The PDK used here is IHP SG13G2 with a modified .lib file: the timing, capacitance and power values were changed, while the .lef, .gds and wire RC files are unchanged. All results below are for the modified .lib, and differ from what the original PDK gives.

[config.mk]
export PLATFORM = ihp-sg13g2
export DESIGN_NAME = hdr_merge_sync_ctrl
export DESIGN_NICKNAME = d
export VERILOG_FILES = /design/src/rtl/hdr_merge_sync_ctrl.sv
export SDC_FILE = /design/constraint.sdc
export NUM_CORES = 1
export LEC_CHECK = 0
export BUFFER_PORTS_ARGS = -buffer_cell sg13g2_buf_2
export CAP_MARGIN = 20
export CORE_UTILIZATION = 35
export CTS_CLUSTER_SIZE = 6
export DETAILED_ROUTE_END_ITERATION = 8
export GPL_ROUTABILITY_DRIVEN = 0
export GPL_TIMING_DRIVEN = 1
export HOLD_SLACK_MARGIN = 0.05
export LIB_FILES = /design/modified/sg13g2_stdcell_typ_1p20V_25C.lib
export PLACE_DENSITY = 0.54
export SLEW_MARGIN = 20
export SYNTH_ARGS = -nofsm -noshare
export SYNTH_HDL_FRONTEND = slang
export SYNTH_SLANG_ARGS = --single-unit
[constraint.sdc]
create_clock -name clk -period 3.9 [get_ports clk]
set_input_delay 0.39 -clock clk [delete_from_list [all_inputs] [get_ports clk]]
set_output_delay 0.39 -clock clk [all_outputs]
set_load 0.03 [all_outputs]
[src/rtl/hdr_merge_sync_ctrl.sv]
`timescale 1ns/1ps
// Frame-level sequencer for the two-exposure HDR merge: aligns both streams on SOP,
// issues joint pixel-pair accepts under output-buffer credits, and regenerates output framing.
module hdr_merge_sync_ctrl #(
    parameter int LATENCY = 20,
    parameter int CREDITS = 32,
    parameter int CNT_W   = 16
) (
    input  logic             clk,
    input  logic             rst,
    input  logic             enable_i,
    input  logic             snk0_valid_i,
    input  logic             snk0_sop_i,
    input  logic             snk0_eop_i,
    output logic             snk0_ready_o,
    input  logic             snk1_valid_i,
    input  logic             snk1_sop_i,
    input  logic             snk1_eop_i,
    output logic             snk1_ready_o,
    input  logic             credit_ret_i,
    output logic             pair_acc_o,
    output logic             src_valid_o,
    output logic             src_sop_o,
    output logic             src_eop_o,
    output logic             src_error_o,
    output logic [CNT_W-1:0] frame_cnt_o,
    output logic [CNT_W-1:0] drop_cnt_o,
    output logic             err_sticky_o,
    input  logic             err_clr_i
);

    localparam int CR_W  = $clog2(CREDITS + 1);
    localparam int AGE_W = $clog2(LATENCY + 2);
    localparam logic [CR_W-1:0]  CR_FULL  = CR_W'(CREDITS);
    localparam logic [AGE_W-1:0] AGE_NONE = AGE_W'(LATENCY + 1);

    // state  | meaning
    // IDLE   | stopped, both readies low, waiting for enable_i
    // SEEK   | drop non-SOP beats, hold each stream at its SOP until both are held
    // STREAM | joint accept of pixel pairs until EOP or a misalignment fault
    typedef enum logic [1:0] {IDLE, SEEK, STREAM} state_t;

    state_t           state;
    logic             held0;
    logic             held1;
    logic             first_beat;
    logic [CR_W-1:0]  credits;
    logic [AGE_W-1:0] last_age;
    logic [3:0]       tag_pipe [1:LATENCY];

    logic             has_credit;
    logic             sop0;
    logic             sop1;
    logic             fault;
    logic             accept;
    logic             drop0;
    logic             drop1;
    logic             go_stream;
    logic             eop_both;
    logic             eop_one;
    logic [CNT_W:0]   drop_sum;

    assign has_credit = (credits != '0);
    assign sop0       = snk0_valid_i & snk0_sop_i;
    assign sop1       = snk1_valid_i & snk1_sop_i;
    assign fault      = (state == STREAM) & ~first_beat & (sop0 | sop1);
    assign accept     = (state == STREAM) & snk0_valid_i & snk1_valid_i & has_credit & ~fault;
    assign drop0      = (state == SEEK) & ~held0 & snk0_valid_i & ~snk0_sop_i;
    assign drop1      = (state == SEEK) & ~held1 & snk1_valid_i & ~snk1_sop_i;
    assign go_stream  = (state == SEEK) & (held0 | sop0) & (held1 | sop1) & has_credit;
    assign eop_both   = accept & snk0_eop_i & snk1_eop_i;
    assign eop_one    = accept & (snk0_eop_i ^ snk1_eop_i);
    assign drop_sum   = {1'b0, drop_cnt_o} + {{CNT_W{1'b0}}, drop0} + {{CNT_W{1'b0}}, drop1};

    assign snk0_ready_o = accept | drop0;
    assign snk1_ready_o = accept | drop1;
    assign pair_acc_o   = accept;
    assign {src_valid_o, src_sop_o, src_eop_o, src_error_o} = tag_pipe[LATENCY];

    always_ff @(posedge clk or posedge rst) begin
        if (rst) begin
            state        <= IDLE;
            held0        <= 1'b0;
            held1        <= 1'b0;
            first_beat   <= 1'b0;
            frame_cnt_o  <= '0;
            err_sticky_o <= 1'b0;
        end else begin
            case (state)
                IDLE: begin
                    if (enable_i) state <= SEEK;
                end
                SEEK: begin
                    if (go_stream) begin
                        state      <= STREAM;
                        first_beat <= 1'b1;
                        held0      <= 1'b0;
                        held1      <= 1'b0;
                    end else begin
                        held0 <= held0 | sop0;
                        held1 <= held1 | sop1;
                    end
                end
                STREAM: begin
                    if (accept) first_beat <= 1'b0;
                    if (eop_both) begin
                        if (frame_cnt_o != '1) frame_cnt_o <= frame_cnt_o + CNT_W'(1);
                        state <= enable_i ? SEEK : IDLE;
                    end else if (eop_one || fault) begin
                        state <= SEEK;
                    end
                end
                default: state <= IDLE;
            endcase
            if (eop_one || fault) err_sticky_o <= 1'b1;
            else if (err_clr_i)   err_sticky_o <= 1'b0;
        end
    end

    // last_age tracks which tag stage holds the most recently accepted beat
    always_ff @(posedge clk or posedge rst) begin
        if (rst) begin
            credits    <= CR_FULL;
            drop_cnt_o <= '0;
            last_age   <= AGE_NONE;
        end else begin
            if (accept && !credit_ret_i)
                credits <= credits - CR_W'(1);
            else if (!accept && credit_ret_i && credits != CR_FULL)
                credits <= credits + CR_W'(1);
            drop_cnt_o <= drop_sum[CNT_W] ? '1 : drop_sum[CNT_W-1:0];
            if (accept)
                last_age <= AGE_W'(1);
            else if (last_age != AGE_NONE)
                last_age <= last_age + AGE_W'(1);
        end
    end

    // A fault closes the truncated frame by marking its last beat eop+error in flight
    always_ff @(posedge clk or posedge rst) begin
        if (rst) begin
            for (int i = 1; i <= LATENCY; i++) tag_pipe[i] <= 4'b0000;
        end else begin
            tag_pipe[1] <= {accept, accept & first_beat, eop_both | eop_one, eop_one};
            for (int i = 2; i <= LATENCY; i++)
                tag_pipe[i] <= tag_pipe[i-1] |
                               ((fault && last_age == AGE_W'(i - 1)) ? 4'b0011 : 4'b0000);
        end
    end

endmodule

[ihp-sg13g2_excerpts/config.mk]
# Excerpt of ihp-sg13g2/config.mk
# The design's config.mk overrides what is set with ?=.
export DONT_USE_CELLS += \
sg13g2_lgcp_1 \
sg13g2_sighold \
sg13g2_slgcp_1 \
sg13g2_dfrbp_2
export MIN_ROUTING_LAYER    ?= Metal2
export MAX_ROUTING_LAYER    ?= Metal5
[ihp-sg13g2_excerpts/tech.lef]
# Excerpt of ihp-sg13g2/lef/sg13g2_tech.lef
LAYER Metal2
  TYPE ROUTING ;
  DIRECTION VERTICAL ;
  PITCH 0.48 ;
  WIDTH 0.20 ;
END Metal2
LAYER Metal3
  TYPE ROUTING ;
  DIRECTION HORIZONTAL ;
  PITCH 0.42 ;
  WIDTH 0.20 ;
END Metal3
LAYER Metal4
  TYPE ROUTING ;
  DIRECTION VERTICAL ;
  PITCH 0.48 ;
  WIDTH 0.20 ;
END Metal4
LAYER Metal5
  TYPE ROUTING ;
  DIRECTION HORIZONTAL ;
  PITCH 0.42 ;
  WIDTH 0.20 ;
END Metal5
# Excerpt of ihp-sg13g2/lef/sg13g2_stdcell.lef
SITE CoreSite
  CLASS CORE ;
  SIZE 0.48 BY 3.78 ;
END CoreSite
[ihp-sg13g2_excerpts/setRC.tcl]
# Excerpt of ihp-sg13g2/setRC.tcl
# Resistance in kohm and capacitance in pF, per um of wire. Final timing uses extracted values instead.
set_layer_rc -layer Metal2 -resistance 2.53519E-03 -capacitance 1.69121E-04
set_layer_rc -layer Metal3 -resistance 1.54329E-03 -capacitance 1.82832E-04
set_layer_rc -layer Metal4 -resistance 6.31424E-04 -capacitance 1.66454E-04
set_layer_rc -layer Metal5 -resistance 6.84051E-04 -capacitance 8.57431E-05
set_wire_rc -signal -resistance 2.07259E-03 -capacitance 1.73072E-04
set_wire_rc -clock -resistance 2.48603E-03 -capacitance 1.44812E-04
[ihp-sg13g2_excerpts/modified/cells.lib]
/* modified .lib (not the original values) */
/* Excerpt of the modified library that the flow read. Cells: for some kinds of gate, the type with
   the most total area after synthesis of run 1. Some cells of the worst setup path after synthesis
   of run 1 are included. Some of that path's arcs have their delay table, with only the index
   points near the path's slews and loads. Where several tables fit an arc's edges, the slowest sets
   its delay; tables that set no delay on this path are left out. Further tables are examples, with
   their first few index points only. Everything else is left out. */
/* /design/modified/sg13g2_stdcell_typ_1p20V_25C.lib (modified) */
library (sg13g2_stdcell_typ_1p20V_25C) {
  delay_model : table_lookup;
  capacitive_load_unit (1,pf);
  leakage_power_unit : "1pW";
  time_unit : "1ns";
  voltage_unit : "1V";
  nom_voltage : 1.2;
  power_lut_template (POWER_7x7ds1) {
    variable_1 : input_transition_time;
    variable_2 : total_output_net_capacitance;
  }
  lu_table_template (TIMING_DELAY_7x7ds1) {
    variable_1 : input_net_transition;
    variable_2 : total_output_net_capacitance;
  }
  power_lut_template (passive_POWER_7x1ds1) {
    variable_1 : input_transition_time;
  }
  cell (sg13g2_a21o_1) {
    area : 12.7008;
    cell_leakage_power : 186.789;
    pin (X) {
      direction : "output";
      function : "((A1*A2)+B1)";
      max_capacitance : 0.3;
      internal_power () {
        related_pin : "B1";
        rise_power (POWER_7x7ds1) {
          index_1 ("0.0186, 0.0966, 0.174");
          index_2 ("0.001, 0.0234");
          values ( \
            "0.0050972, 0.00543658", \
            "0.00480683, 0.00509486", \
            "0.00481261, 0.00500443" \
          );
        }
      }
    }
    pin (A1) {
      direction : "input";
      capacitance : 0.00184795;
      rise_capacitance : 0.00184279;
      fall_capacitance : 0.00185313;
    }
    pin (A2) {
      direction : "input";
      capacitance : 0.00190899;
      rise_capacitance : 0.00193895;
      fall_capacitance : 0.00187903;
    }
    pin (B1) {
      direction : "input";
      capacitance : 0.00178951;
      rise_capacitance : 0.00183325;
      fall_capacitance : 0.00174577;
    }
  }
  cell (sg13g2_a22oi_1) {
    area : 10.8486;
    pin (Y) {
      direction : "output";
      function : "!((A1*A2)+(B1*B2))";
      max_capacitance : 0.3;
      timing () {
        related_pin : "B1";
        timing_sense : negative_unate;
        timing_type : combinational;
        when : "(A1 * !A2)";
        cell_rise (TIMING_DELAY_7x7ds1) {
          index_1 ("0.0186, 0.0966");
          index_2 ("0.001, 0.0234");
          values ( \
            "0.0872287, 0.289606", \
            "0.134018, 0.344597" \
          );
        }
      }
    }
    pin (A1) {
      direction : "input";
      capacitance : 0.00211045;
      rise_capacitance : 0.00209479;
      fall_capacitance : 0.00212612;
    }
    pin (A2) {
      direction : "input";
      capacitance : 0.00210507;
      rise_capacitance : 0.00214;
      fall_capacitance : 0.00207014;
    }
    pin (B1) {
      direction : "input";
      capacitance : 0.00206575;
      rise_capacitance : 0.00215903;
      fall_capacitance : 0.00197248;
    }
    pin (B2) {
      direction : "input";
      capacitance : 0.00205047;
      rise_capacitance : 0.00209358;
      fall_capacitance : 0.00200736;
    }
  }
  cell (sg13g2_and2_1) {
    area : 9.072;
    cell_leakage_power : 220.176;
    pin (X) {
      direction : "output";
      function : "(A*B)";
      max_capacitance : 0.3;
      timing () {
        related_pin : "B";
        timing_sense : positive_unate;
        timing_type : combinational;
        cell_fall (TIMING_DELAY_7x7ds1) {
          index_1 ("0.0966, 0.174, 0.3294");
          index_2 ("0.001, 0.0234, 0.039");
          values ( \
            "0.150917, 0.240276, 0.294832", \
            "0.187336, 0.278785, 0.333526", \
            "0.239029, 0.335868, 0.390603" \
          );
        }
      }
    }
    pin (A) {
      direction : "input";
      capacitance : 0.00236458;
      rise_capacitance : 0.00236626;
      fall_capacitance : 0.00236289;
    }
    pin (B) {
      direction : "input";
      capacitance : 0.00235859;
      rise_capacitance : 0.00240823;
      fall_capacitance : 0.00230895;
    }
  }
  cell (sg13g2_and3_2) {
    area : 12.7008;
    pin (X) {
      direction : "output";
      function : "(A*B*C)";
      max_capacitance : 0.6;
      timing () {
        related_pin : "A";
        timing_sense : positive_unate;
        timing_type : combinational;
        cell_rise (TIMING_DELAY_7x7ds1) {
          index_1 ("0.174, 0.3294, 0.6408");
          index_2 ("0.001, 0.0468, 0.078");
          values ( \
            "0.269931, 0.410686, 0.481329", \
            "0.33498, 0.481546, 0.552727", \
            "0.428916, 0.587391, 0.657854" \
          );
        }
      }
    }
    pin (A) {
      direction : "input";
      capacitance : 0.00237565;
      rise_capacitance : 0.00237218;
      fall_capacitance : 0.00237912;
    }
    pin (B) {
      direction : "input";
      capacitance : 0.00234728;
      rise_capacitance : 0.00239087;
      fall_capacitance : 0.00230369;
    }
    pin (C) {
      direction : "input";
      capacitance : 0.00235089;
      rise_capacitance : 0.00240494;
      fall_capacitance : 0.00229684;
    }
  }
  cell (sg13g2_and4_1) {
    area : 14.5152;
    pin (X) {
      direction : "output";
      function : "(A*B*C*D)";
      max_capacitance : 0.3;
      timing () {
        related_pin : "D";
        timing_sense : positive_unate;
        timing_type : combinational;
        cell_rise (TIMING_DELAY_7x7ds1) {
          index_1 ("0.0966, 0.174");
          index_2 ("0.001, 0.0234, 0.039");
          values ( \
            "0.259809, 0.388814, 0.459184", \
            "0.291628, 0.422254, 0.492607" \
          );
        }
      }
    }
    pin (A) {
      direction : "input";
      capacitance : 0.00220389;
      rise_capacitance : 0.00219145;
      fall_capacitance : 0.00221632;
    }
    pin (B) {
      direction : "input";
      capacitance : 0.00232108;
      rise_capacitance : 0.00235314;
      fall_capacitance : 0.00228902;
    }
    pin (C) {
      direction : "input";
      capacitance : 0.00231681;
      rise_capacitance : 0.00235752;
      fall_capacitance : 0.00227609;
    }
    pin (D) {
      direction : "input";
      capacitance : 0.00232421;
      rise_capacitance : 0.0023737;
      fall_capacitance : 0.00227471;
    }
  }
  cell (sg13g2_buf_1) {
    area : 7.2576;
    cell_leakage_power : 148.928;
    pin (X) {
      direction : "output";
      function : "A";
      max_capacitance : 0.3;
    }
    pin (A) {
      direction : "input";
      capacitance : 0.00230866;
      rise_capacitance : 0.00233858;
      fall_capacitance : 0.00227873;
    }
  }
  cell (sg13g2_buf_8) {
    area : 23.5872;
    pin (X) {
      direction : "output";
      function : "A";
      max_capacitance : 2.4;
      timing () {
        related_pin : "A";
        timing_sense : positive_unate;
        timing_type : combinational;
        cell_rise (TIMING_DELAY_7x7ds1) {
          index_1 ("0.0186, 0.0966, 0.174, 0.3294");
          index_2 ("0.001, 0.1872, 0.312");
          values ( \
            "0.0927449, 0.21366, 0.286479", \
            "0.155506, 0.278374, 0.350946", \
            "0.196338, 0.322465, 0.394881", \
            "0.255381, 0.388916, 0.460746" \
          );
        }
      }
    }
    pin (A) {
      direction : "input";
      capacitance : 0.0087371;
      rise_capacitance : 0.00888303;
      fall_capacitance : 0.00859117;
    }
  }
  cell (sg13g2_dfrbpq_1) {
    area : 48.9888;
    cell_leakage_power : 801.51;
    pin (Q) {
      direction : "output";
      function : "IQ";
      max_capacitance : 0.3;
      timing () {
        related_pin : "CLK";
        timing_sense : non_unate;
        timing_type : rising_edge;
        cell_rise (TIMING_DELAY_7x7ds1) {
          index_1 ("0.0186, 0.0966, 0.174");
          index_2 ("0.039, 0.0648");
          values ( \
            "0.294008, 0.373784", \
            "0.336479, 0.415857", \
            "0.364825, 0.444191" \
          );
        }
      }
    }
    pin (CLK) {
      direction : "input";
      capacitance : 0.00221574;
      rise_capacitance : 0.00237548;
      fall_capacitance : 0.00202938;
      internal_power () {
        rise_power (passive_POWER_7x1ds1) {
          index_1 ("0.0186, 0.0966, 0.174");
          values ( \
            "0.00673855, 0.0065029, 0.00651901" \
          );
        }
      }
    }
    pin (D) {
      direction : "input";
      capacitance : 0.0011357;
      rise_capacitance : 0.00112762;
      fall_capacitance : 0.00114378;
    }
    pin (RESET_B) {
      direction : "input";
      capacitance : 0.00406933;
      rise_capacitance : 0.00407727;
      fall_capacitance : 0.0040627;
    }
    ff (IQ,IQN) {
      clear : "RESET_B'";
      clocked_on : "CLK";
      next_state : "D";
    }
  }
  cell (sg13g2_inv_1) {
    area : 5.4432;
    cell_leakage_power : 103.955;
    pin (Y) {
      direction : "output";
      function : "!(A)";
      max_capacitance : 0.3;
      timing () {
        related_pin : "A";
        timing_sense : negative_unate;
        timing_type : combinational;
        cell_rise (TIMING_DELAY_7x7ds1) {
          index_1 ("0.0186, 0.0966, 0.174");
          index_2 ("0.001, 0.0234, 0.039");
          values ( \
            "0.0273511, 0.112913, 0.170422", \
            "0.0529784, 0.169414, 0.229215", \
            "0.0657809, 0.21417, 0.280945" \
          );
        }
      }
    }
    pin (A) {
      direction : "input";
      capacitance : 0.00255203;
      rise_capacitance : 0.00259809;
      fall_capacitance : 0.00250598;
    }
  }
  cell (sg13g2_mux2_1) {
    area : 18.144;
    cell_leakage_power : 421.24;
    pin (X) {
      direction : "output";
      function : "(!S*A0)+(S*A1)";
      max_capacitance : 0.3;
      timing () {
        related_pin : "A0";
        timing_sense : positive_unate;
        timing_type : combinational;
        cell_rise (TIMING_DELAY_7x7ds1) {
          index_1 ("0.0186, 0.0966");
          index_2 ("0.001, 0.0234");
          values ( \
            "0.118199, 0.223855", \
            "0.171331, 0.277485" \
          );
        }
      }
      internal_power () {
        related_pin : "S";
        rise_power (POWER_7x7ds1) {
          index_1 ("0.0186, 0.0966, 0.174");
          index_2 ("0.001, 0.0234");
          values ( \
            "0.00789679, 0.00822791", \
            "0.00781732, 0.00813166", \
            "0.00779018, 0.00804292" \
          );
        }
      }
    }
    pin (A0) {
      direction : "input";
      capacitance : 0.00194638;
      rise_capacitance : 0.00197611;
      fall_capacitance : 0.00191666;
    }
    pin (A1) {
      direction : "input";
      capacitance : 0.00201923;
      rise_capacitance : 0.00204883;
      fall_capacitance : 0.00198962;
    }
    pin (S) {
      direction : "input";
      capacitance : 0.00353522;
      rise_capacitance : 0.00356761;
      fall_capacitance : 0.00350282;
    }
  }
  cell (sg13g2_nand2_1) {
    area : 7.2576;
    cell_leakage_power : 125.118;
    pin (Y) {
      direction : "output";
      function : "!(A*B)";
      max_capacitance : 0.3;
    }
    pin (A) {
      direction : "input";
      capacitance : 0.00279935;
      rise_capacitance : 0.00283981;
      fall_capacitance : 0.00275889;
    }
    pin (B) {
      direction : "input";
      capacitance : 0.00288878;
      rise_capacitance : 0.00300315;
      fall_capacitance : 0.00277439;
    }
  }
  cell (sg13g2_nand4_1) {
    area : 10.8864;
    pin (Y) {
      direction : "output";
      function : "!(A*B*C*D)";
      max_capacitance : 0.3;
      timing () {
        related_pin : "B";
        timing_sense : negative_unate;
        timing_type : combinational;
        cell_fall (TIMING_DELAY_7x7ds1) {
          index_1 ("0.0186, 0.0966, 0.174");
          index_2 ("0.001, 0.0234, 0.039");
          values ( \
            "0.0954391, 0.333925, 0.497853", \
            "0.13012, 0.376842, 0.541573", \
            "0.154818, 0.417537, 0.58348" \
          );
        }
      }
    }
    pin (A) {
      direction : "input";
      capacitance : 0.0027849;
      rise_capacitance : 0.0028154;
      fall_capacitance : 0.00275439;
    }
    pin (B) {
      direction : "input";
      capacitance : 0.00292003;
      rise_capacitance : 0.00301377;
      fall_capacitance : 0.00282628;
    }
    pin (C) {
      direction : "input";
      capacitance : 0.0029382;
      rise_capacitance : 0.00304427;
      fall_capacitance : 0.00283213;
    }
    pin (D) {
      direction : "input";
      capacitance : 0.00290936;
      rise_capacitance : 0.00302763;
      fall_capacitance : 0.0027911;
    }
  }
  cell (sg13g2_nor2b_1) {
    area : 9.072;
    cell_leakage_power : 272.239;
    pin (Y) {
      direction : "output";
      function : "!(A+!B_N)";
      max_capacitance : 0.3;
      timing () {
        related_pin : "A";
        timing_sense : negative_unate;
        timing_type : combinational;
        cell_rise (TIMING_DELAY_7x7ds1) {
          index_1 ("0.0186, 0.0966, 0.174");
          index_2 ("0.001, 0.0234");
          values ( \
            "0.0406203, 0.193301", \
            "0.0669922, 0.233864", \
            "0.0812087, 0.272322" \
          );
        }
      }
    }
    pin (A) {
      direction : "input";
      capacitance : 0.00195873;
      rise_capacitance : 0.00200824;
      fall_capacitance : 0.00190922;
    }
    pin (B_N) {
      direction : "input";
      capacitance : 0.00151817;
      rise_capacitance : 0.00153841;
      fall_capacitance : 0.00149795;
    }
  }
  cell (sg13g2_o21ai_1) {
    area : 9.072;
    cell_leakage_power : 290.006;
    pin (Y) {
      direction : "output";
      function : "!((A1+A2)*B1)";
      max_capacitance : 0.3;
      timing () {
        related_pin : "A1";
        timing_sense : negative_unate;
        timing_type : combinational;
        cell_rise (TIMING_DELAY_7x7ds1) {
          index_1 ("0.0186, 0.0966, 0.174");
          index_2 ("0.001, 0.0234");
          values ( \
            "0.0882308, 0.295188", \
            "0.12586, 0.337962", \
            "0.150327, 0.37457" \
          );
        }
      }
    }
    pin (A1) {
      direction : "input";
      capacitance : 0.00242752;
      rise_capacitance : 0.00249421;
      fall_capacitance : 0.00236082;
    }
    pin (A2) {
      direction : "input";
      capacitance : 0.00240523;
      rise_capacitance : 0.00253983;
      fall_capacitance : 0.00227064;
    }
    pin (B1) {
      direction : "input";
      capacitance : 0.00231093;
      rise_capacitance : 0.00237573;
      fall_capacitance : 0.00224614;
    }
  }
  cell (sg13g2_or3_1) {
    area : 12.7008;
    cell_leakage_power : 242.627;
    pin (X) {
      direction : "output";
      function : "(A+B+C)";
      max_capacitance : 0.3;
      timing () {
        related_pin : "A";
        timing_sense : positive_unate;
        timing_type : combinational;
        cell_rise (TIMING_DELAY_7x7ds1) {
          index_1 ("0.0186, 0.0966");
          index_2 ("0.001, 0.0234, 0.039");
          values ( \
            "0.0916701, 0.18772, 0.249788", \
            "0.149728, 0.246337, 0.308349" \
          );
        }
      }
    }
    pin (A) {
      direction : "input";
      capacitance : 0.0018419;
      rise_capacitance : 0.00184942;
      fall_capacitance : 0.0018344;
    }
    pin (B) {
      direction : "input";
      capacitance : 0.00179462;
      rise_capacitance : 0.00182071;
      fall_capacitance : 0.00176852;
    }
    pin (C) {
      direction : "input";
      capacitance : 0.00170619;
      rise_capacitance : 0.00177457;
      fall_capacitance : 0.00163781;
    }
  }
  cell (sg13g2_xnor2_1) {
    area : 14.5152;
    cell_leakage_power : 247.354;
    pin (Y) {
      direction : "output";
      function : "!(A^B)";
      max_capacitance : 0.3;
      timing () {
        related_pin : "A";
        timing_sense : non_unate;
        timing_type : combinational;
        cell_rise (TIMING_DELAY_7x7ds1) {
          index_1 ("0.0186, 0.0966, 0.174");
          index_2 ("0.001, 0.0234, 0.039");
          values ( \
            "0.0935613, 0.320634, 0.475317", \
            "0.140933, 0.375963, 0.531272", \
            "0.170361, 0.423751, 0.580402" \
          );
        }
      }
    }
    pin (A) {
      direction : "input";
      capacitance : 0.00421634;
      rise_capacitance : 0.00424124;
      fall_capacitance : 0.00419145;
    }
    pin (B) {
      direction : "input";
      capacitance : 0.00381623;
      rise_capacitance : 0.00383221;
      fall_capacitance : 0.00380026;
    }
  }
}
Results with the modified .lib:
**Cells and area after synthesis of run 1, for the excerpt's cell types**

Instances and area:

| cell type | number | area of all instances (µm²) |
|---|---|---|
| dfrbpq_1 | 129 | 6319.6 |
| a21o_1 | 34 | 431.8 |
| mux2_1 | 14 | 254.0 |
| nand2_1 | 31 | 225.0 |
| xnor2_1 | 12 | 174.2 |
| nor2b_1 | 16 | 145.2 |
| nand4_1 | 13 | 141.5 |
| o21ai_1 | 12 | 108.9 |
| and2_1 | 10 | 90.7 |
| inv_1 | 15 | 81.6 |
| and4_1 | 5 | 72.6 |
| or3_1 | 5 | 63.5 |
| and3_2 | 4 | 50.8 |
| a22oi_1 | 3 | 32.5 |
| buf_1 | 4 | 29.0 |
| buf_8 | 1 | 23.6 |
| other types (16) | 98 | 976.1 |
| total | 406 | 9220.7 |

**Cell delays on the worst setup path before layout of run 1**

Ideal clock, no wire load.

- Path kind: register -> register
- Clock arrival at the launching flip-flop: 0.0000 ns

Arc by arc:

| cell type | timing arc | edge in and out | input transition (ns) | fanout | output load (pF) | arc delay (ns) |
|---|---|---|---|---|---|---|
| dfrbpq_1 | CLK to Q | rise to rise | 0.0000 | 7 | 0.0435 | 0.2977 |
| and3_2 | A to X | rise to rise | 0.2037 | 6 | 0.0156 | 0.3275 |
| and4_1 | D to X | rise to rise | 0.0971 | 1 | 0.0089 | 0.3054 |
| buf_8 | A to X | rise to rise | 0.1002 | 6 | 0.0163 | 0.1675 |
| nand4_1 | B to Y | rise to fall | 0.0424 | 6 | 0.0140 | 0.2461 |
| and2_1 | B to X | fall to fall | 0.2818 | 3 | 0.0061 | 0.2448 |
| a22oi_1 | B1 to Y | fall to rise | 0.0585 | 1 | 0.0011 | 0.1123 |

- Arrival time: 1.7013 ns
- Required time: 3.7478 ns
- Path slack: 2.0464 ns

Results with the modified .lib:
==> results.md, run 1 <==
- Detailed Route Iter0 Violations: 129
- Area of the multi-input gates: roughly 2700 sq um
- Clock Path Buffers: 3
- Share of layout cells above drive strength 1: about 20%
- Global route overflow: 0
- Maximum fanout along the worst path: 8
- Total CTS buffers: 49
- Core area: between 20000 and 30000 sq um
- Critical Path AT: between 2000 and 3000 ps
- Outcome: finished with violations
- Post-synth top area share: approximately two thirds
- First-pass iteration count of the detailed router: 4
- Largest net degree at the start of global routing: 17
- Die extent in x: 197 um
- Final Max Tran Viols: 0
- Most common cell in the netlist: dfrbpq_1
- Worst Setup Slack, final: 936 ps
- First-pass GRT wire length: between 20 and 25 mm
- Storage cell area: 6320 sq um
- GRT Util Overall: 5.26%
- Final worst-path cycle share: 76.0%
- CP required: 3510 ps
- Num rows: 42
- Post-Synthesis Cells: between 400 and 500
- Yosys top cell by area: dfrbpq_1
- Slew headroom: slightly below 80%
- Min-delay src: snk0_eop_i
- CTS resizes: 0
- Setup violators final: 0
- Failing checks: fanout limit
- Synth top cells by count: dfrbpq_1 (129), a21o_1 (34), nand2_1 (31)
- Slew at the pin closest to its max-slew limit: 567 ps
- Sequential fraction of the synthesis area: 68.5%
- Drt total wl: 14.2 mm
- Worst vdd ir: 9130 uV
- Tapcell Cnt: 0
- Postcts setup bufs: 0
- Port-buffer cells: 50
- Max-cap violations: 0
- Layout area overhead: 23.2%
- Peak Freq: approximately 0.34 GHz
- Post-route design area: 11400 sq um
- Prevailing post-synth register cell: dfrbpq_1
- Synth Cell Area: roughly 9200 sq um
- Area contributors post-synth: dfrbpq_1 (69%), a21o_1 (4.7%), mux2_1 (2.8%)
- Leakage: around 2000 nW
- Die Y: 197 um
- Reg-to-Reg Start: state[1]$_DFFE_PP0P_
- CTS tree: done
- DR vias/cell: just over 6
- Initial antenna violation count: 0
- Netlist cell types: 32
- CTS H-tree lvls: 5
- Pre-CTS setup slack: 1580 ps
- RSZ-0062 raised after global routing: false
- Via count: between 3000 and 4000
- Mapped Avg Cell Area: 22.7 sq um
- Num Clock Sinks: 129
- Final hold viol count: 0
- Clk root buf: buf_8
- CP Class: input port to output pin
- Clk_skew: 5.78 ps
- Shortest period the worst path allows: 2960 ps
- Post-DP Area: 9780 sq um
- Initial core utilization: a little over a third
- Final Util: 44.2%
- ANT cells: 0
- Nets@finish: 541
- Max-fanout violation count: 1
- CTS clk-pin slew, worst paths: 40 ps
- Pwr Total: 2.95 mW
- Startpoint Class: input port
- Seq cells post-synth: 129
- Clock latency on the worst-skew pair: roughly 670 ps
- Drt wl/cell: roughly 27 um
- Die Footprint: between 30000 and 40000 sq um
- Critical path origin: snk0_valid_i
- Residual DRC: 0
- HPWL Detailed: 9.84 mm
- Setup TNS: 0 ps
- Worst hold path class: input port to register
- Worst setup EP type: output pin
- IO Pins: 51
- YS warnings: 1
- Vias in the first global route: 3626
- Power Density: 260 nW/um^2
- Synthesized net count: between 400 and 500
- Filler cells: 1493
- ANT nets after route: 0
-- critical path, cell delays in order --
cell and delay, ps:
dlygate4sd3_1 620, buf_2 200, nand3_1 170, or3_1 400
inv_2 140, buf_1 330, buf_2 320
-- per-stage QoR --
step	hold WS, ps	cells
after floorplan	203	406
after global placement	204	475
after detailed placement	204	475
after CTS	62.4	529
after global routing	61.5	529
final	82.6	529
-- routing by layer --
metal	GRT usage, %	part of all wire, %	wire length, um
Metal3	8.23	43	6190
Metal2	13.3	56	8000
Metal4	0	0.47	67
Metal5	0	0	0
-- final timing paths --
kind,end,slack (ps),cells past startpoint
worst max-delay path,pair_acc_o,940,7
worst min-delay path,tag_pipe[76]$_DFF_PP0_,80,3
worst max register to register,frame_cnt_o[3]$_DFFE_PP0P_,1740,7
worst min register to register,tag_pipe[62]$_DFF_PP0_,210,0
max in group asynchronous,frame_cnt_o[4]$_DFFE_PP0P_,2570,5
min in group asynchronous,tag_pipe[21]$_DFF_PP0_,410,3
-- area by class of cell --
cell class	instances	share of cell area [%]
multi-input combinational	252	23.9
inverter	16	0.783
clock buffer	50	13.3
timing repair buffer	82	6.36
sequential	129	55.6
-- power by group --
group	internal (mW)	switching, mW
Clock	0.860	0.443
Combinational	0.126	0.198
Sequential	1.24	0.0828
-- layout by cell type (no fill, tap or decap), types with 5 or more instances in the layout --
master and n:
buf_1 29, nand2b_1 8, xnor2_1 12, nor2_1 17, buf_8 33, dfrbpq_1 129
or3_1 5, nand3_1 11, buf_2 50, and2_1 10, buf_16 16, and4_1 5
a21oi_1 17, nor2b_1 16, nand4_1 13, o21ai_1 12, inv_1 15, a21o_1 34
xor2_1 11, nand2_1 31, mux2_1 14, nor3_1 12, or2_1 5
-- repair_timing --
action / CTS / global route
hold endpoints to repair: 3 / 0
setup endpoints to repair: 0 / 0
hold buffers: 4 / 0
-- sequential cells by signal, summed over array words and instances, names as in the netlist --
register / cells
tag_pipe: 76
held0: 1
state: 2
frame_cnt_o: 16
first_beat: 1
held1: 1
drop_cnt_o: 16
src_valid_o: 1
src_sop_o: 1
src_error_o: 1
err_sticky_o: 1
credits: 6
src_eop_o: 1
last_age: 5
-- cell families after synthesis --
| logic type | count (synthesis) | synth area share (%) |
|---|---|---|
| AND/OR/NAND/NOR | 147 | 14.9 |
| flip-flops | 129 | 68.5 |
| AO/OA/AOI/OAI | 68 | 8.20 |
| buffers and inverters | 25 | 1.99 |
| XOR/XNOR | 23 | 3.62 |
| multiplexers | 14 | 2.75 |
Power figures use the tool's default switching activity.
==> inputs of run 2 (changes only) <==
ABC_AREA = 1   (was unset)
PLACE_DENSITY = 0.56   (was 0.54)
clock period = 2.7 ns   (was 3.9 ns; I/O delays follow)
Results with the modified .lib:
==> run 2 against run 1 <==
The flow still finishes with violations (fanout limit). Sequential share of layout area decreased by 1.3 points. Area after synthesis decreased by 0.73%. Sequential cell count unchanged. Via count increased by 2.9%. First-iteration DRC count decreased by 20%. Wire length decreased by 3.9%. Global-route usage decreased by 0.31 points. Clock skew increased by 8.6 ps. Largest power group is now clock. Highest routed layer unchanged.
==> results.md, run 2 <==
- HPWL Detailed: 9.90 mm (+0.64%)
- Max-fanout violation count: 1 (unchanged)
- Worst vdd ir: 2970 uV (-67%)
- First-pass GRT wire length: 22.3 mm (-5.5%)
- Shortest period the worst path allows: 2480 ps
- Die extent in x: 197 um (-0.30%)
- First-pass iteration count of the detailed router: 4 (unchanged)
- Num rows: 42 (unchanged)
- Largest net degree at the start of global routing: 17 (unchanged)
- Sequential fraction of the synthesis area: 69.0% (+0.50 points)
- Largest family of logic cells by synthesized area: simple AND/OR/NAND/NOR gates
- Layout area overhead: 27.2%
- Initial core utilization: 35.7% (-0.16 points)
- Via count: 3365 (+2.9%)
- Worst-path cell chain: inv_4, nor2_2, inv_1, nor2b_2, a21oi_2, nor4_2, nand3_1, nor4_2, nand3_1, nor4_2, nand3_1, buf_2, nand2_1
- Area contributors post-synth: dfrbpq_1 (69%), nor2_1 (4.5%), nand2b_1 (4.5%)
- Initial antenna violation count: 0 (unchanged)
- Most common cell in the netlist: dfrbpq_1
- Biggest register: tag_pipe
- Core area: 25600 sq um (-0.30%)
- ANT cells: 0 (unchanged)
- Clock Path Buffers: 3 (unchanged)
- Failing checks: fanout limit
- Startpoint Class: register
- Outcome: finished with violations
- Final worst-path cycle share: 91.8%
- Synth top cells by count: dfrbpq_1 (129), inv_1 (68), nor2_1 (57)
- Leakage: 1920 nW (-2.2%)
- Max reg flops: 76 (unchanged)
- Drt total wl: 13.7 mm (-3.9%)
- CTS tree: done
- Port-buffer cells: 50 (unchanged)
- Synth Cell Area: 9150 sq um (-0.73%)
- Min-delay src: snk0_sop_i
- Yosys top cell by area: dfrbpq_1
- Setup TNS: 0 ps (unchanged)
- Max-cap violations: 0 (unchanged)
- Synthesized net count: 474 (+14%)
- Total CTS buffers: 49 (unchanged)
- Num Clock Sinks: 129 (unchanged)
- Slew headroom: 83.4% (+6.0 points)
- Vias in the first global route: 3583 (-1.2%)
- CTS clk-pin slew, worst paths: 40 ps (about the same)
- Netlist cell types: 29 (-9.4%)
- Power Density: 367 nW/um^2 (+41%)
- Drt wl/cell: 22.2 um (-18%)
- Largest regs: tag_pipe: 76 flops, drop_cnt_o: 16 flops, frame_cnt_o: 16 flops
- Most frequent cells in the layout: dfrbpq_1 (128), inv_1 (67), nor2_1 (56), buf_2 (52), nand2_1 (50)
- GRT Util Overall: 4.95% (-0.31 points)
- Residual DRC: 0 (unchanged)
- Post-synth top area share: 69.0% (+0.50 points)
- CP peak stage delay: 300 ps (-320 ps)
- Reg-to-Reg Start: state[0]$_DFFE_PP0P_
- Fin Hold WS: 165 ps (+82.6 ps)
- Clock latency on the worst-skew pair: 670 ps (about the same)
- IO Pins: 51 (unchanged)
- Maximum fanout along the worst path: 5 (-3)
- Filler cells: 1489 (-0.27%)
- Xor/xnor share of the synthesized area: 3.81% (+0.19 points)
- Clk_skew: 14.4 ps (+8.58 ps)
- Prevailing post-synth register cell: dfrbpq_1
- Setup violators final: 0 (unchanged)
- Mux cell area share after synthesis: 0% (-2.8 points)
- Global route overflow: 0 (unchanged)
- Critical Path AT: 3000 ps (+430 ps)
- DR vias/cell: 5.45 (-12%)
- CTS H-tree lvls: 5 (unchanged)
- Final hold viol count: 0 (unchanged)
- CP Class: register to register
- Clk root buf: buf_8
- Seq cells post-synth: 129 (unchanged)
- CP required: 3220 ps (-290 ps)
- ANT nets after route: 0 (unchanged)
- Slew at the pin closest to its max-slew limit: 417 ps (-150 ps)
- YS warnings: 1 (unchanged)
- Die Footprint: 38700 sq um (-0.60%)
- Final Util: 45.5% (+1.2 points)
- Detailed Route Iter0 Violations: 103 (-20%)
- Peak Freq: roughly 0.40 GHz
- Post-Synthesis Cells: 463 (+14%)
- Worst setup EP type: register
- Crit path max-delay cell type: nand3_1
- Nets@finish: 629 (+16%)
- Compound-cell area share of the yosys netlist: 2.38% (-5.8 points)
- Die Y: 197 um (-0.30%)
- Worst hold path class: input port to register
- Critical path origin: state[0]$_DFFE_PP0P_
- Tapcell Cnt: 0 (unchanged)
- Final Max Tran Viols: 0 (unchanged)
- Simple-Gate Fraction of Synth Area: 20.4% (+5.5 points)
- Share of layout cells above drive strength 1: 18.8% (-1.2 points)
- Mapped Avg Cell Area: 19.8 sq um (-13%)
- Commonest non-fill, non-tap cell in the layout: dfrbpq_1
## run 2: cell count changes after synthesis, moves of 14 or more
cell	change
inv_1	+53
nor2_1	+40
nand2b_1	+37
a21o_1	-32
nand2_1	+20
mux2_1	-14
## run 2: path summary, 6_finish.rpt
path | end | depth (start not counted) | slack (ps)
worst max-delay path | drop_cnt_o[1]$_DFF_PP0_ | 13 | 220
worst min-delay path | state[1]$_DFFE_PP0P_ | 5 | 170
worst max register to register | drop_cnt_o[1]$_DFF_PP0_ | 13 | 220
worst min register to register | tag_pipe[58]$_DFF_PP0_ | 0 | 210
max in group asynchronous | drop_cnt_o[12]$_DFF_PP0_ | 5 | 1210
min in group asynchronous | tag_pipe[7]$_DFF_PP0_ | 3 | 640
## run 2: kinds of logic (layout without fill, tap and decap cells)
logic type | after synthesis | after routing
simple gates | 217 | 217
xor+xnor | 24 | 24
buf+inv | 71 | 225
flops | 129 | 129
compound gates | 22 | 22
## run 2: where the power goes
group          switching [mW]  total, mW  internal, mW
logic                   0.331      0.525         0.195
clock network           0.634       1.88          1.24
registers              0.0870       1.87          1.78
total                    1.05       4.27          3.21
## run 2: what timing repair did
item                       in CTS  in global routing
setup buffers                   0                  9
hold endpoints to repair       11                  0
gates resized for setup         0                  8
hold buffers                   11                  0
setup endpoints to repair       0                 14
## run 2: worst max-delay path, delay by kind of cell, from the launching register on
| kind | cells | cell delay [ps] |
|---|---|---|
| buffers and inverters | 3 | 410 |
| DFF | 1 | 230 |
| and+or+nand+nor | 9 | 1550 |
| AOI/OAI and AO/OA | 1 | 130 |
## run 2: metal layers
layer / wire length [um] / up-vias / track usage (%)
Metal5: 0 / - / 0
Metal3: 6310 / 21 / 8.43
Metal1: - / 1879 / -
Metal2: 7290 / 1465 / 11.7
Metal4: 92 / 0 / 0
## run 2: stage by stage
| stage | setup WS [ps] | cells | total power [mW] | area [sq um] |
|---|---|---|---|---|
| floorplan | 330 | 463 | 2.22 | 9160 |
| global placement | 199 | 547 | 2.36 | 9850 |
| detailed placement | 0.614 | 547 | 2.39 | 9850 |
| CTS | 46.9 | 608 | 4.30 | 11500 |
| global route | -33.2 | 617 | 4.49 | 11600 |
| finish | 221 | 617 | 4.27 | 11600 |
## run 2: cell type report
cell class,count,area (sq um),share of cell area [%]
flip-flops and latches,129,6320,54.3
multi-input cells,263,2450,21.0
clock buffers,50,1510,13.0
repair buffers,106,980,8.42
inverters,69,383,3.29
==> inputs of run 3 (changes only) <==
clock period = 2.05 ns   (was 2.7 ns; I/O delays follow)
Results with the modified .lib:
==> run 3 against run 2 <==
The run ends with fanout limit, setup timing unresolved. Clock-buffer cell count grew 1. Sequential cell count is the same. Wire length grew 3.5%. Highest routed layer unchanged.
==> results.md, run 3 (synthesized netlist as in run 2, its figures left out) <==
- Outcome: finished with violations
- Failing checks: fanout limit, setup timing
- Residual DRC: 0 (unchanged)
- Comb pwr share: 13.5% (+1.2 points)
- RSZ-0062 raised after global routing: true
- Worst-path cell chain: inv_4, nor2_2, nand2_2, nand2_2, a21oi_2, nor4_2, nand3_1, nor4_2, nand3_1, nor4_2, nand3_1, buf_2, nand2_1
- Clk_skew: 8.78 ps (-5.59 ps)
- Biggest register: tag_pipe
- Switching part of the total: 25.0% (+0.37 points)
- Metal3 WL: 6.27 mm (-0.74%)
- Gr busiest metal: Metal2
- Most frequent cells in the layout: dfrbpq_1 (124), buf_1 (77), inv_1 (63), buf_2 (53), nor2_1 (51)
- Metal3 Use GR: 8.50% (+0.071 points)
- Worst Setup Slack, final: -115 ps (-337 ps)
- Leakage: 1850 nW (-3.3%)
- Clk root buf: buf_8
- Wl on Metal2: 7.72 mm (+5.9%)
- Setup TNS: -1450 ps (-1450 ps)
- GR Util Metal4: 0.0344% (+0.034 points)
- Pint: 4.29 mW (+33%)
- Final worst-path cycle share: 106% (+14 points)
- Largest net degree at the start of global routing: 17 (unchanged)
- ANT nets after route: 0 (unchanged)
- Commonest non-fill, non-tap cell in the layout: dfrbpq_1
- Metal4 WL: 185 um (+100%)
- CP required: 2570 ps (-650 ps)
- Drt wl/cell: 21.6 um (-2.7%)
- Core area: 25600 sq um (unchanged)
- Die Footprint: 38700 sq um (unchanged)
- Peak Freq: 0.462 GHz (+14%)
- Switching pwr: 1.43 mW (+36%)
- CTS tree: done
- Share of layout cells above drive strength 1: 23.3% (+4.5 points)
- Clock Path Buffers: 3 (unchanged)
- First-pass GRT wire length: 23.5 mm (+5.4%)
- Crit path max-delay cell type: buf_2
- CP Buf/Inv Count: 2 (-1)
- CTS clk-pin slew, worst paths: 40 ps (about the same)
- Tapcell Cnt: 0 (unchanged)
- Power Density: 471 nW/um^2 (+29%)
- IO Pins: 51 (unchanged)
- Global route overflow: 0 (unchanged)
- Final hold viol count: 0 (unchanged)
- CP peak stage delay: 240 ps (-60 ps)
- Initial antenna violation count: 0 (unchanged)
- Worst vdd ir: 7000 uV (+140%)
- Nets@finish: 667 (+6.0%)
- Via count: 3497 (+3.9%)
- Delay-heaviest family, CP: simple AND/OR/NAND/NOR gates
- Port-buffer cells: 50 (unchanged)
- Shortest period the worst path allows: 2170 ps (-313 ps)
- First-pass iteration count of the detailed router: 4 (unchanged)
- ANT cells: 0 (unchanged)
- Fin Hold WS: 107 ps (-57.9 ps)
- Maximum fanout along the worst path: 5 (unchanged)
- Clock power share: 43.4% (-0.6 points)
- Detailed Route Iter0 Violations: 125 (+21%)
- GRT Util Overall: 5.20% (+0.25 points)
- Critical Path AT: 2690 ps (-310 ps)
- Slew headroom: 85.5% (+2.1 points)
- Die extent in x: 197 um (unchanged)
- CP Class: register to register
- Slew at the pin closest to its max-slew limit: 364 ps (-52.8 ps)
- Total CTS buffers: 49 (unchanged)
- Largest regs: tag_pipe: 76 flops, drop_cnt_o: 16 flops, frame_cnt_o: 16 flops
- Max reg flops: 76 (unchanged)
- Filler cells: 1475 (-0.94%)
- Final Max Tran Viols: 0 (unchanged)
- HPWL Detailed: 9.88 mm (-0.24%)
- Layout area overhead: 32.5%
- Setup violators final: 18 (+18)
- Worst setup EP type: register
- Worst hold path class: input port to register
- Drt total wl: 14.2 mm (+3.5%)
- Startpoint Class: register
- CTS H-tree lvls: 5 (unchanged)
- Clock latency on the worst-skew pair: 670 ps (about the same)
- GRT Metal2 Usage: 12.7% (+1.0 points)
- Initial core utilization: 35.7% (unchanged)
- Num Clock Sinks: 129 (unchanged)
- Max-fanout violation count: 1 (unchanged)
- Max-cap violations: 0 (unchanged)
- Die Y: 197 um (unchanged)
- Sequential Power Share: 43.1% (-0.6 points)
- DR vias/cell: 5.33 (-2.3%)
- Num rows: 42 (unchanged)
- Vias in the first global route: 3790 (+5.8%)
[run 3: changes by cell type in the layout (fill, tap and decap cells not counted), moves of 4 or more]
cell / previous run / this run
dfrbpq_2: 1 / 5
nand2_2: 2 / 9
buf_1: 43 / 77
buf_8: 34 / 38
nor4_1: 8 / 3
nor2_2: 2 / 7
nand2_1: 50 / 43
dfrbpq_1: 128 / 124
nor2_1: 56 / 51
inv_2: 1 / 5
inv_1: 67 / 63
nor4_2: 3 / 8
[run 3: power groups by stage]
| stage | sequential [mW] | clock (mW) | combinational (mW) |
|---|---|---|---|
| after global routing | 2.49 | 2.66 | 0.886 |
| after CTS | 2.46 | 2.53 | 0.760 |
| after global placement | 2.48 | 0 | 0.682 |
| final | 2.46 | 2.48 | 0.772 |
| after floorplan | 2.54 | 0 | 0.389 |
| after detailed placement | 2.49 | 0 | 0.703 |
[run 3: layout make-up]
type	instances	area, sq um	share of cell area [%]
timing repair buffer	144	1320	10.9
clock buffer	51	1520	12.5
inverter	69	390	3.22
multi-input combinational	263	2570	21.2
sequential	129	6330	52.2
[run 3: path summary, 6_finish.rpt]
| kind | slack [ps] | cells past startpoint | startpoint | end |
|---|---|---|---|---|
| worst max-delay path | -120 | 13 | state[0]$_DFFE_PP0P_ | drop_cnt_o[0]$_DFF_PP0_ |
| max in group asynchronous | 660 | 5 | rst | drop_cnt_o[7]$_DFF_PP0_ |
| worst max register to register | -120 | 13 | state[0]$_DFFE_PP0P_ | drop_cnt_o[0]$_DFF_PP0_ |
| worst min register to register | 210 | 0 | tag_pipe[43]$_DFF_PP0_ | tag_pipe[39]$_DFF_PP0_ |
| worst min-delay path | 110 | 4 | snk0_sop_i | held0$_DFFE_PP0P_ |
| min in group asynchronous | 570 | 3 | rst | last_age[2]$_DFFE_PP1P_ |
[run 3: routing by layer]
layer / vias to the layer above / part of all wire (%)
Metal1: 1954 / -
Metal2: 1516 / 54
Metal3: 27 / 44
Metal4: 0 / 1.3
Metal5: - / 0
[run 3: what timing repair did]
item	in CTS	in global routing
resized for setup	20	22
hold endpoints to repair	13	0
setup buffers	14	8
gates cloned	0	0
setup endpoints to repair	25	41
pin swaps	7	12
hold buffers	10	0
[run 3: per-stage QoR]
| stage | utilization [%] | setup WS (ps) | total power [mW] | cells | instance area (sq um) |
|---|---|---|---|---|---|
| 2_1_floorplan | - | -284 | 2.93 | 463 | 9170 |
| 3_3_place_gp | 39.4 | -435 | 3.16 | 576 | 10100 |
| 3_5_place_dp | 39.4 | -515 | 3.19 | 576 | 10100 |
| 4_1_cts | 46.9 | -162 | 5.76 | 651 | 12000 |
| 5_1_grt | 47.4 | -395 | 6.04 | 656 | 12100 |
| 6_report | 47.4 | -115 | 5.72 | 656 | 12100 |
[run 3: worst min-delay path, cell delays in order]
cell and delay [ps]:
buf_2 110, buf_1 140, a21oi_1 170, o21ai_1 100
